$ cat src/rtl/fetch_dma_issuer_if.sv
// Valid/ready stream bundle shared by the fetch-entry input
// and the DMA read-command output of fetch_dma_issuer.
interface fetch_dma_issuer_if #(
  parameter int W = 128
);
  logic         TVALID;
  logic         TREADY;
  logic [W-1:0] TDATA;

  modport master (
    output TVALID,
    output TDATA,
    input  TREADY
  );

  modport slave (
    input  TVALID,
    input  TDATA,
    output TREADY
  );
endinterface

$ cat src/rtl/fetch_dma_issuer.sv
// Turns SRPT fetch entries into credit-limited host DMA read commands.
// Optional counters: define FETCH_DMA_ISSUER_STATS_EN.
module fetch_dma_issuer #(
  parameter int MAX_RPCS         = 64,
  parameter int CACHE_BLOCK_SIZE = 64,
  parameter int DBUFF_SIZE_LOG2  = 14,
  parameter int TAGS             = 8,
  parameter int ENTRY_W          = 66
) (
  input  logic                    ap_clk,
  input  logic                    ap_rst,
  fetch_dma_issuer_if.slave       S_AXIS,
  fetch_dma_issuer_if.master      M_AXIS,
  input  logic                    tbl_wr_en,
  input  logic [15:0]             tbl_wr_rpc,
  input  logic [63:0]             tbl_wr_addr,
  input  logic                    cpl_valid,
  output logic [$clog2(TAGS):0]   credits,
  output logic                    err_cpl
`ifdef FETCH_DMA_ISSUER_STATS_EN
  ,
  output logic [31:0]             stat_cmds,
  output logic [47:0]             stat_bytes,
  output logic [31:0]             stat_stall
`endif
);

  localparam int IW = $clog2(MAX_RPCS);
  localparam int TW = $clog2(TAGS);
  localparam int CW = TW + 1;

  typedef enum logic [1:0] {
    S_IDLE,
    S_LOOKUP,
    S_WAIT,
    S_ISSUE
  } state_t;

  state_t         r_state;
  logic           r_tready;
  logic           r_tvalid;
  logic [127:0]   r_tdata;
  logic [CW-1:0]  r_credits;
  logic [TW-1:0]  r_tag;
  logic           r_err;
  logic [63:0]    r_base;
  logic [9:0]     r_dbuff;
  logic [19:0]    r_rem;
  logic [19:0]    r_mlen;
  logic [19:0]    r_off;
  logic [15:0]    r_len;

  logic [63:0]    r_tbl [MAX_RPCS];

  logic [63:0]    w_host;
  logic [23:0]    w_card;
  logic [127:0]   w_cmd;
  logic           w_issue;
  logic           w_unused;

  assign w_host  = r_base + {44'b0, r_off};
  assign w_card  = 24'({r_dbuff, r_off[DBUFF_SIZE_LOG2-1:0]});
  assign w_cmd   = {{(128-104-TW){1'b0}}, r_tag, r_len, w_card, w_host};
  assign w_issue = (r_state == S_ISSUE) && M_AXIS.TREADY;
  assign w_unused = ^{tbl_wr_rpc[15:IW], S_AXIS.TDATA[15:IW]};

  assign S_AXIS.TREADY = r_tready;
  assign M_AXIS.TVALID = r_tvalid;
  assign M_AXIS.TDATA  = r_tdata;
  assign credits       = r_credits;
  assign err_cpl       = r_err;

  // Base table is intentionally unreset; the read in S_IDLE is read-first
  always_ff @(posedge ap_clk) begin
    if (tbl_wr_en) begin
      r_tbl[tbl_wr_rpc[IW-1:0]] <= tbl_wr_addr;
    end
  end

  always_ff @(posedge ap_clk or posedge ap_rst) begin
    if (ap_rst) begin
      r_state   <= S_IDLE;
      r_tready  <= 1'b0;
      r_tvalid  <= 1'b0;
      r_tdata   <= '0;
      r_credits <= CW'(TAGS);
      r_tag     <= '0;
      r_err     <= 1'b0;
      r_base    <= '0;
      r_dbuff   <= '0;
      r_rem     <= '0;
      r_mlen    <= '0;
      r_off     <= '0;
      r_len     <= '0;
    end else begin
      if (w_issue && !cpl_valid) begin
        r_credits <= r_credits - 1'b1;
      end else if (cpl_valid && !w_issue) begin
        if (r_credits < CW'(TAGS)) begin
          r_credits <= r_credits + 1'b1;
        end else begin
          r_err <= 1'b1;
        end
      end

      unique case (r_state)
        S_IDLE: begin
          r_tready <= 1'b1;
          if (S_AXIS.TVALID && r_tready) begin
            r_tready <= 1'b0;
            r_dbuff  <= S_AXIS.TDATA[25:16];
            r_rem    <= S_AXIS.TDATA[45:26];
            r_mlen   <= S_AXIS.TDATA[65:46];
            r_base   <= r_tbl[S_AXIS.TDATA[IW-1:0]];
            r_state  <= S_LOOKUP;
          end
        end
        S_LOOKUP: begin
          r_off <= r_mlen - r_rem;
          r_len <= (r_rem > 20'(CACHE_BLOCK_SIZE)) ?
                   16'(CACHE_BLOCK_SIZE) : r_rem[15:0];
          if (r_rem == '0) begin
            r_tready <= 1'b1;
            r_state  <= S_IDLE;
          end else begin
            r_state  <= S_WAIT;
          end
        end
        S_WAIT: begin
          if (r_credits != '0) begin
            r_tdata  <= w_cmd;
            r_tvalid <= 1'b1;
            r_state  <= S_ISSUE;
          end
        end
        S_ISSUE: begin
          if (M_AXIS.TREADY) begin
            r_tvalid <= 1'b0;
            r_tag    <= r_tag + 1'b1;
            r_tready <= 1'b1;
            r_state  <= S_IDLE;
          end
        end
        default: r_state <= S_IDLE;
      endcase
    end
  end

`ifdef FETCH_DMA_ISSUER_STATS_EN
  logic [31:0] r_stat_cmds;
  logic [47:0] r_stat_bytes;
  logic [31:0] r_stat_stall;

  assign stat_cmds  = r_stat_cmds;
  assign stat_bytes = r_stat_bytes;
  assign stat_stall = r_stat_stall;

  always_ff @(posedge ap_clk or posedge ap_rst) begin
    if (ap_rst) begin
      r_stat_cmds  <= '0;
      r_stat_bytes <= '0;
      r_stat_stall <= '0;
    end else begin
      if (w_issue) begin
        r_stat_cmds  <= r_stat_cmds + 32'd1;
        r_stat_bytes <= r_stat_bytes + 48'(r_len);
      end
      if ((r_state == S_WAIT) && (r_credits == '0)) begin
        r_stat_stall <= r_stat_stall + 32'd1;
      end
    end
  end
`endif

endmodule

$ cat src/flat_wrapper.sv
// flat-port wrapper written by rule: the top's interface ports become plain ports
module fetch_dma_issuer_flat 
#(
  parameter int MAX_RPCS         = 64,
  parameter int CACHE_BLOCK_SIZE = 64,
  parameter int DBUFF_SIZE_LOG2  = 14,
  parameter int TAGS             = 8,
  parameter int ENTRY_W          = 66
)
  (ap_clk, ap_rst, tbl_wr_en, tbl_wr_rpc, tbl_wr_addr, cpl_valid, credits, err_cpl, S_AXIS_TVALID, S_AXIS_TDATA, S_AXIS_TREADY, M_AXIS_TVALID, M_AXIS_TDATA, M_AXIS_TREADY);
  fetch_dma_issuer_if #(.W(66)) S_AXIS_i ();
  fetch_dma_issuer_if #(.W(128)) M_AXIS_i ();
  input  logic ap_clk;
  input  logic ap_rst;
  input  logic tbl_wr_en;
  input  logic [15:0] tbl_wr_rpc;
  input  logic [63:0] tbl_wr_addr;
  input  logic cpl_valid;
  output logic [$clog2(TAGS):0] credits;
  output logic err_cpl;
  input wire logic [$bits(S_AXIS_i.TVALID)-1:0] S_AXIS_TVALID;
  input wire logic [$bits(S_AXIS_i.TDATA)-1:0] S_AXIS_TDATA;
  output wire logic [$bits(S_AXIS_i.TREADY)-1:0] S_AXIS_TREADY;
  output wire logic [$bits(M_AXIS_i.TVALID)-1:0] M_AXIS_TVALID;
  output wire logic [$bits(M_AXIS_i.TDATA)-1:0] M_AXIS_TDATA;
  input wire logic [$bits(M_AXIS_i.TREADY)-1:0] M_AXIS_TREADY;
  assign S_AXIS_i.TVALID = S_AXIS_TVALID;
  assign S_AXIS_i.TDATA = S_AXIS_TDATA;
  assign S_AXIS_TREADY = S_AXIS_i.TREADY;
  assign M_AXIS_TVALID = M_AXIS_i.TVALID;
  assign M_AXIS_TDATA = M_AXIS_i.TDATA;
  assign M_AXIS_i.TREADY = M_AXIS_TREADY;
  fetch_dma_issuer #(.MAX_RPCS(MAX_RPCS), .CACHE_BLOCK_SIZE(CACHE_BLOCK_SIZE), .DBUFF_SIZE_LOG2(DBUFF_SIZE_LOG2), .TAGS(TAGS), .ENTRY_W(ENTRY_W)) u_core (.ap_clk(ap_clk), .ap_rst(ap_rst), .S_AXIS(S_AXIS_i), .M_AXIS(M_AXIS_i), .tbl_wr_en(tbl_wr_en), .tbl_wr_rpc(tbl_wr_rpc), .tbl_wr_addr(tbl_wr_addr), .cpl_valid(cpl_valid), .credits(credits), .err_cpl(err_cpl));
endmodule
$ cat config.mk
export PLATFORM = ihp-sg13g2
export DESIGN_NAME = fetch_dma_issuer_flat
export DESIGN_NICKNAME = d
export VERILOG_FILES = /design/src/rtl/fetch_dma_issuer_if.sv /design/src/rtl/fetch_dma_issuer.sv /design/src/flat_wrapper.sv
export SDC_FILE = /design/constraint.sdc
export NUM_CORES = 2
export LEC_CHECK = 0
export BUFFER_PORTS_ARGS = -buffer_cell sg13g2_buf_1
export CORE_MARGIN = 24
export CORE_UTILIZATION = 45
export DETAILED_ROUTE_END_ITERATION = 16
export GPL_TIMING_DRIVEN = 0
export PLACE_DENSITY = 0.65
export SLEW_MARGIN = 20
export SYNTH_ARGS = -nofsm -noshare
export SYNTH_HDL_FRONTEND = slang
export SYNTH_SLANG_ARGS = --single-unit
$ cat constraint.sdc
create_clock -name ap_clk -period 6.7 [get_ports ap_clk]
set_clock_uncertainty 0.15 [all_clocks]
set_input_delay 0.335 -clock ap_clk [delete_from_list [all_inputs] [get_ports ap_clk]]
set_output_delay 0.335 -clock ap_clk [all_outputs]
set_load 0.005 [all_outputs]
## Word-level counts from Yosys, hierarchy flattened

Memories as Yosys holds them, arrays and structs flattened. A register that Yosys moved wholly into a read port is not among the register bits.
Cells that the tools add are included.
W data, S select, Z words.

- Bitwise gates (word level): 2
- Equal/unequal tests: 7
- $lt $le $gt $ge: 2
- $add $sub $neg: 5
- Reductions and logical operators: 21
- Mux-type cells: 18

Operators by type and width:

| kind | count |
|---|---|
| $add A64 B20 Y64 | 1 |
| $gt A20 B7 Y1 const B | 1 |
| $logic_not A20 Y1 | 1 |
| $sub A20 B20 Y20 | 1 |
| $mux W16 | 1 |
| $mux W4 | 3 |
| $reduce_and A3 Y1 | 4 |
| $mux W2 | 4 |
| $pmux W2 S4 | 1 |
| $reduce_and A2 Y1 | 4 |
| $mux W1 | 7 |
| $ne A2 B1 Y1 const B | 3 |
| $reduce_bool A2 Y1 | 3 |
| $add A4 B1 Y4 const B | 1 |
| $eq A2 B2 Y1 const B | 2 |
| $logic_and A1 B1 Y1 | 4 |
| $lt A4 B4 Y1 const B | 1 |
| $reduce_bool A4 Y1 | 1 |
| $sub A4 B1 Y4 const B | 1 |
| $add A3 B1 Y3 const B | 1 |
| $pmux W1 S3 | 1 |
| $reduce_bool A3 Y1 | 1 |
| $eq A2 B1 Y1 const B | 1 |
| $logic_not A1 Y1 | 2 |
| other kinds (4) | 5 |

- Input port bits: 152
- Output and inout port bits: 135
- Memories kept: 1
- RAM bits: 4096
- Register bits after elaboration: 205
- Logic and storage cells: 68

Memories:

| memory | depth | bits a word | read ports | clocked after Yosys merged registers in | wr ports | RTL line | source |
|---|---|---|---|---|---|---|---|
| u_core.r_tbl | 64 | 64 | 1 | 1 | 1 | fetch_dma_issuer.sv:53 | `logic [63:0] r_tbl [MAX_RPCS];` |

## Logic depth before layout (Yosys ltp)

- Word-level depth: 6
- Depth in mapped cells: 19
- Depth with buffers taken out: 12

## Least setup slack after synthesis

OpenSTA, ideal clock, no wires.

- Path kind: reg-to-reg
- From: register u_core.r_base[1], read port of u_core.r_tbl
- To: register u_core.r_tdata[58], in the netlist u_core.M_AXIS.TDATA[58]
- Path slack: 4306 ps
- Cell stages (with the launch flop): 20
- Arrival: 2117 ps
- Clock period less this slack: 2394 ps
- Library setup time: 126 ps
- Data required time: 6424 ps
- Path buffers: 7
- Cells stage by stage: dfrbpq_1 buf_8 a22oi_1 o21ai_1 a221oi_1 buf_8 a221oi_1 buf_4 nor3_2 o21ai_1 buf_4 a21o_2 a221oi_1 buf_8 or3_2 buf_8 buf_16 nor4_2 xnor2_1 o21ai_1

- Cells in the longest elaborated chain, start to end: 1

RTL lines:

| element | RTL line | source |
|---|---|---|
| start: declaration | fetch_dma_issuer.sv:46 | `logic [63:0] r_base;` |
| $add A64 B20 Y64 | fetch_dma_issuer.sv:61 | `assign w_host = r_base + {44'b0, r_off};` |
| end signal: assignment | fetch_dma_issuer.sv:131 | `r_tdata <= w_cmd;` |
| end: declaration | fetch_dma_issuer.sv:42 | `logic [127:0] r_tdata;` |

Every way passes these cells.
A chain may end at the register's enable or synchronous reset.

==> results.ini <==
[final_layout]
finish.net_count=19162
flow.area_growth_from_synthesis_pct=22.0
fin_util_pct=55.1
multi_input_area_sq_mm=0.136
stdcell_count=19130
fillers=38813
total_area_of_sequential_cells_sq_mm=0.213
drive_gt1_share_pct=4.52

[global_routing]
maximum_number_of_pins_on_one_net_before_global_route_repair=17
grt_first_pass_wirelength_microns=1550000
grt_util_all_layers_pct=17.3
grt_antenna_before_repair=97
grt_remaining_overflow=0
first_global_vias=129530

[sta]
worst_slew_pin_slew_ps=1260
rsz0062_at_grt=no
whs_ps=126
fanout_violations=28
slew_viol_final=0
period_share_pct=105
final-setup-viol-count=19
totalNegativeSetupSlack_ps=-2330
period_minus_slack_ps=7060
max_freq_mhz=142
hold_viol=0
final_critical_path_setup_slack_ps=-358
slew_margin_rel_pct=49.7

[routing]
detailedRoute.firstPassIterationCount=5
drt_antenna_net_count=0
drc=0
wirelength_microns=1230000
drt_iter0_drc=14087
vias=133601
routed_via_density=6.98
routedWlPerCell_microns=64.5

[placed_design]
gp_routability_congestion=0.516
placed_cells_incl_taps=18078
detailedPlacementHpwl_microns=979000
io_buffers=158

[clock_network]
numClockSinks=4347
cts_buffer_depth=5
cts-buffers-inserted=741
clock-root-buffer=buf_16
htree_levels=7
post_cts.repair.setup_buffers=0
worstSkewPairLatency_ps=590
clk_pin_slew_ps=30
cts_tree=done

[logic_synthesis]
netlist_instances=12507
synth.largest_area_cell=dfrbpq_1
synthMostInstantiatedCell=dfrbpq_1
synth_cell_types=39
syn-cell-area_sq_mm=0.361
synth-seq-area-share_pct=59.1
synthTopCellsByArea=dfrbpq_1 59%, mux2_1 21%, mux4_1 14%
synthesis.yosys.warnings=1
synthFlopType=dfrbpq_1
postSynthRegisterBits=4347
synthDominantCellAreaShare_pct=59.1
synth.avg_cell_area_sq_um=28.8
most_common_library_cells_after_synthesis=4347 x dfrbpq_1, 4243 x mux2_1, 1495 x buf_1

[status]
run_status=complete, but fails checks
violations=capacitance limit, fanout limit, setup timing

[floorplan]
die_footprint_sq_mm=0.890
fp-row-count=236
num_io_pins=287
die_h_microns=943
die_span_in_x_microns=943
core_area_sq_mm=0.798
start_util_pct=45.2
tap-cell-count=0

[critical_path]
critical_path_peak_fanout=8
cp_data_required_time_ps=7000
critical_path_arrival_ps=7360
worstSetupPathType=primary input to register
startpoint_class=primary input
crit_path_end_kind=register

[worst_hold_path]
hold_path.class=register to register

[pwr]
report.power.total_w=0.0756
power.density_cell_area_mw_per_mm2=172
vdd_drop_max_mv=11.9
power_leakage_nw=25700

[run]
cap_viol_max_count=4

-- per-layer routing --
metal	vias to the layer above	wire length, microns	global-route usage (%)
Metal2	66149	535000	36.7
Metal5	-	22900	1.02
Metal4	539	110000	3.19
Metal1	60012	-	-
Metal3	6901	566000	29.0
-- worst paths after layout --
kind | start | endpoint | slack [ps] | cells past startpoint
max reg2reg | u_core.r_off[1] | u_core.M_AXIS.TDATA[57] | 3350 | 20
max in group asynchronous | ap_rst | u_core.M_AXIS.TDATA[15] | 5420 | 6
min | u_core.M_AXIS.TDATA[28] | u_core.M_AXIS.TDATA[28] | 130 | 2
min reg2reg | u_core.M_AXIS.TDATA[28] | u_core.M_AXIS.TDATA[28] | 130 | 2
max | S_AXIS_TDATA[3] | u_core.r_base[57] | -360 | 15
min in group asynchronous | ap_rst | u_core.r_rem[6] | 300 | 4
-- worst max-delay path: stages --
cell     delay [ps]
buf_2           190
buf_2           500
buf_2           220
buf_1           590
buf_2           370
buf_2           490
buf_2           390
buf_1           820
buf_1           530
buf_1           790
buf_1           370
buf_1           660
o21ai_1         320
a21oi_1         490
o21ai_1         110
-- power breakdown --
group,switching [W],internal [W]
Combinational,0.00417,0.00421
Sequential,0.00136,0.0404
Clock,0.00863,0.0168
Total,0.0142,0.0614
-- through the flow --
step | worst slack, ps | area [sq um]
floorplan | 1770 | 391000
finish | -358 | 440000
global placement | -282 | 392000
global route | 27.7 | 440000
detailed placement | -1810 | 401000
CTS | 20.8 | 439000
-- sequential cells by signal, summed over array words and instances, names as in the netlist --
name	count
u_core.r_dbuff	10
u_core.r_tbl	4096
u_core.M_AXIS.TVALID	1
u_core.r_len	7
u_core.credits	4
u_core.S_AXIS.TREADY	1
u_core.r_base	64
u_core.M_AXIS.TDATA	98
u_core.r_tag	3
u_core.r_rem	20
u_core.r_off	20
u_core.r_state	2
u_core.r_mlen	20
u_core.err_cpl	1
-- cell type report --
type / instances / share of cell area [%]
tie: 4126 / 6.81
multi-input combinational: 6578 / 30.9
sequential: 4347 / 48.4
antenna: 89 / 0.110
inverter: 40 / 0.0495
timing repair buffer: 1636 / 3.15
clock buffer: 774 / 7.98
buffer: 1540 / 2.60
-- what timing repair did --
item,in CTS,in global routing
hold buffers,180,0
setup endpoints to repair,34,4
endpoints found under the hold margin,702,0
gates resized for setup,4,3
-- cell usage in the layout, fill, tap and decap left out, drive strengths merged --
master	instances
a221oi	9
and2	11
and4	6
nand4	17
a22oi	8
antennanp	89
a21oi	104
nand3	41
tielo	30
or4	1
nand3b	6
o21ai	190
or2	12
or3	4
nor3	25
xnor2	78
tiehi	4096
nor2	115
a21o	10
nand2b	80
dfrbpq	4347
buf	3770
mux4	1292
and3	8
mux2	4243
dlygate4sd3	180
xor2	35
inv	40
nor2b	24
nand2	250
nor4	9
-- logic make-up after synthesis --
family,after synthesis,synth area share (%)
AOI/OAI and AO/OA,321,0.836
DFF,4347,59.1
xor gates and xnor gates,113,0.455
and+or+nand+nor,609,1.41
muxes,5535,35.0
buffers and inverters,1580,3.23
other,2,0.00403
(Power assumes the default switching activity.)
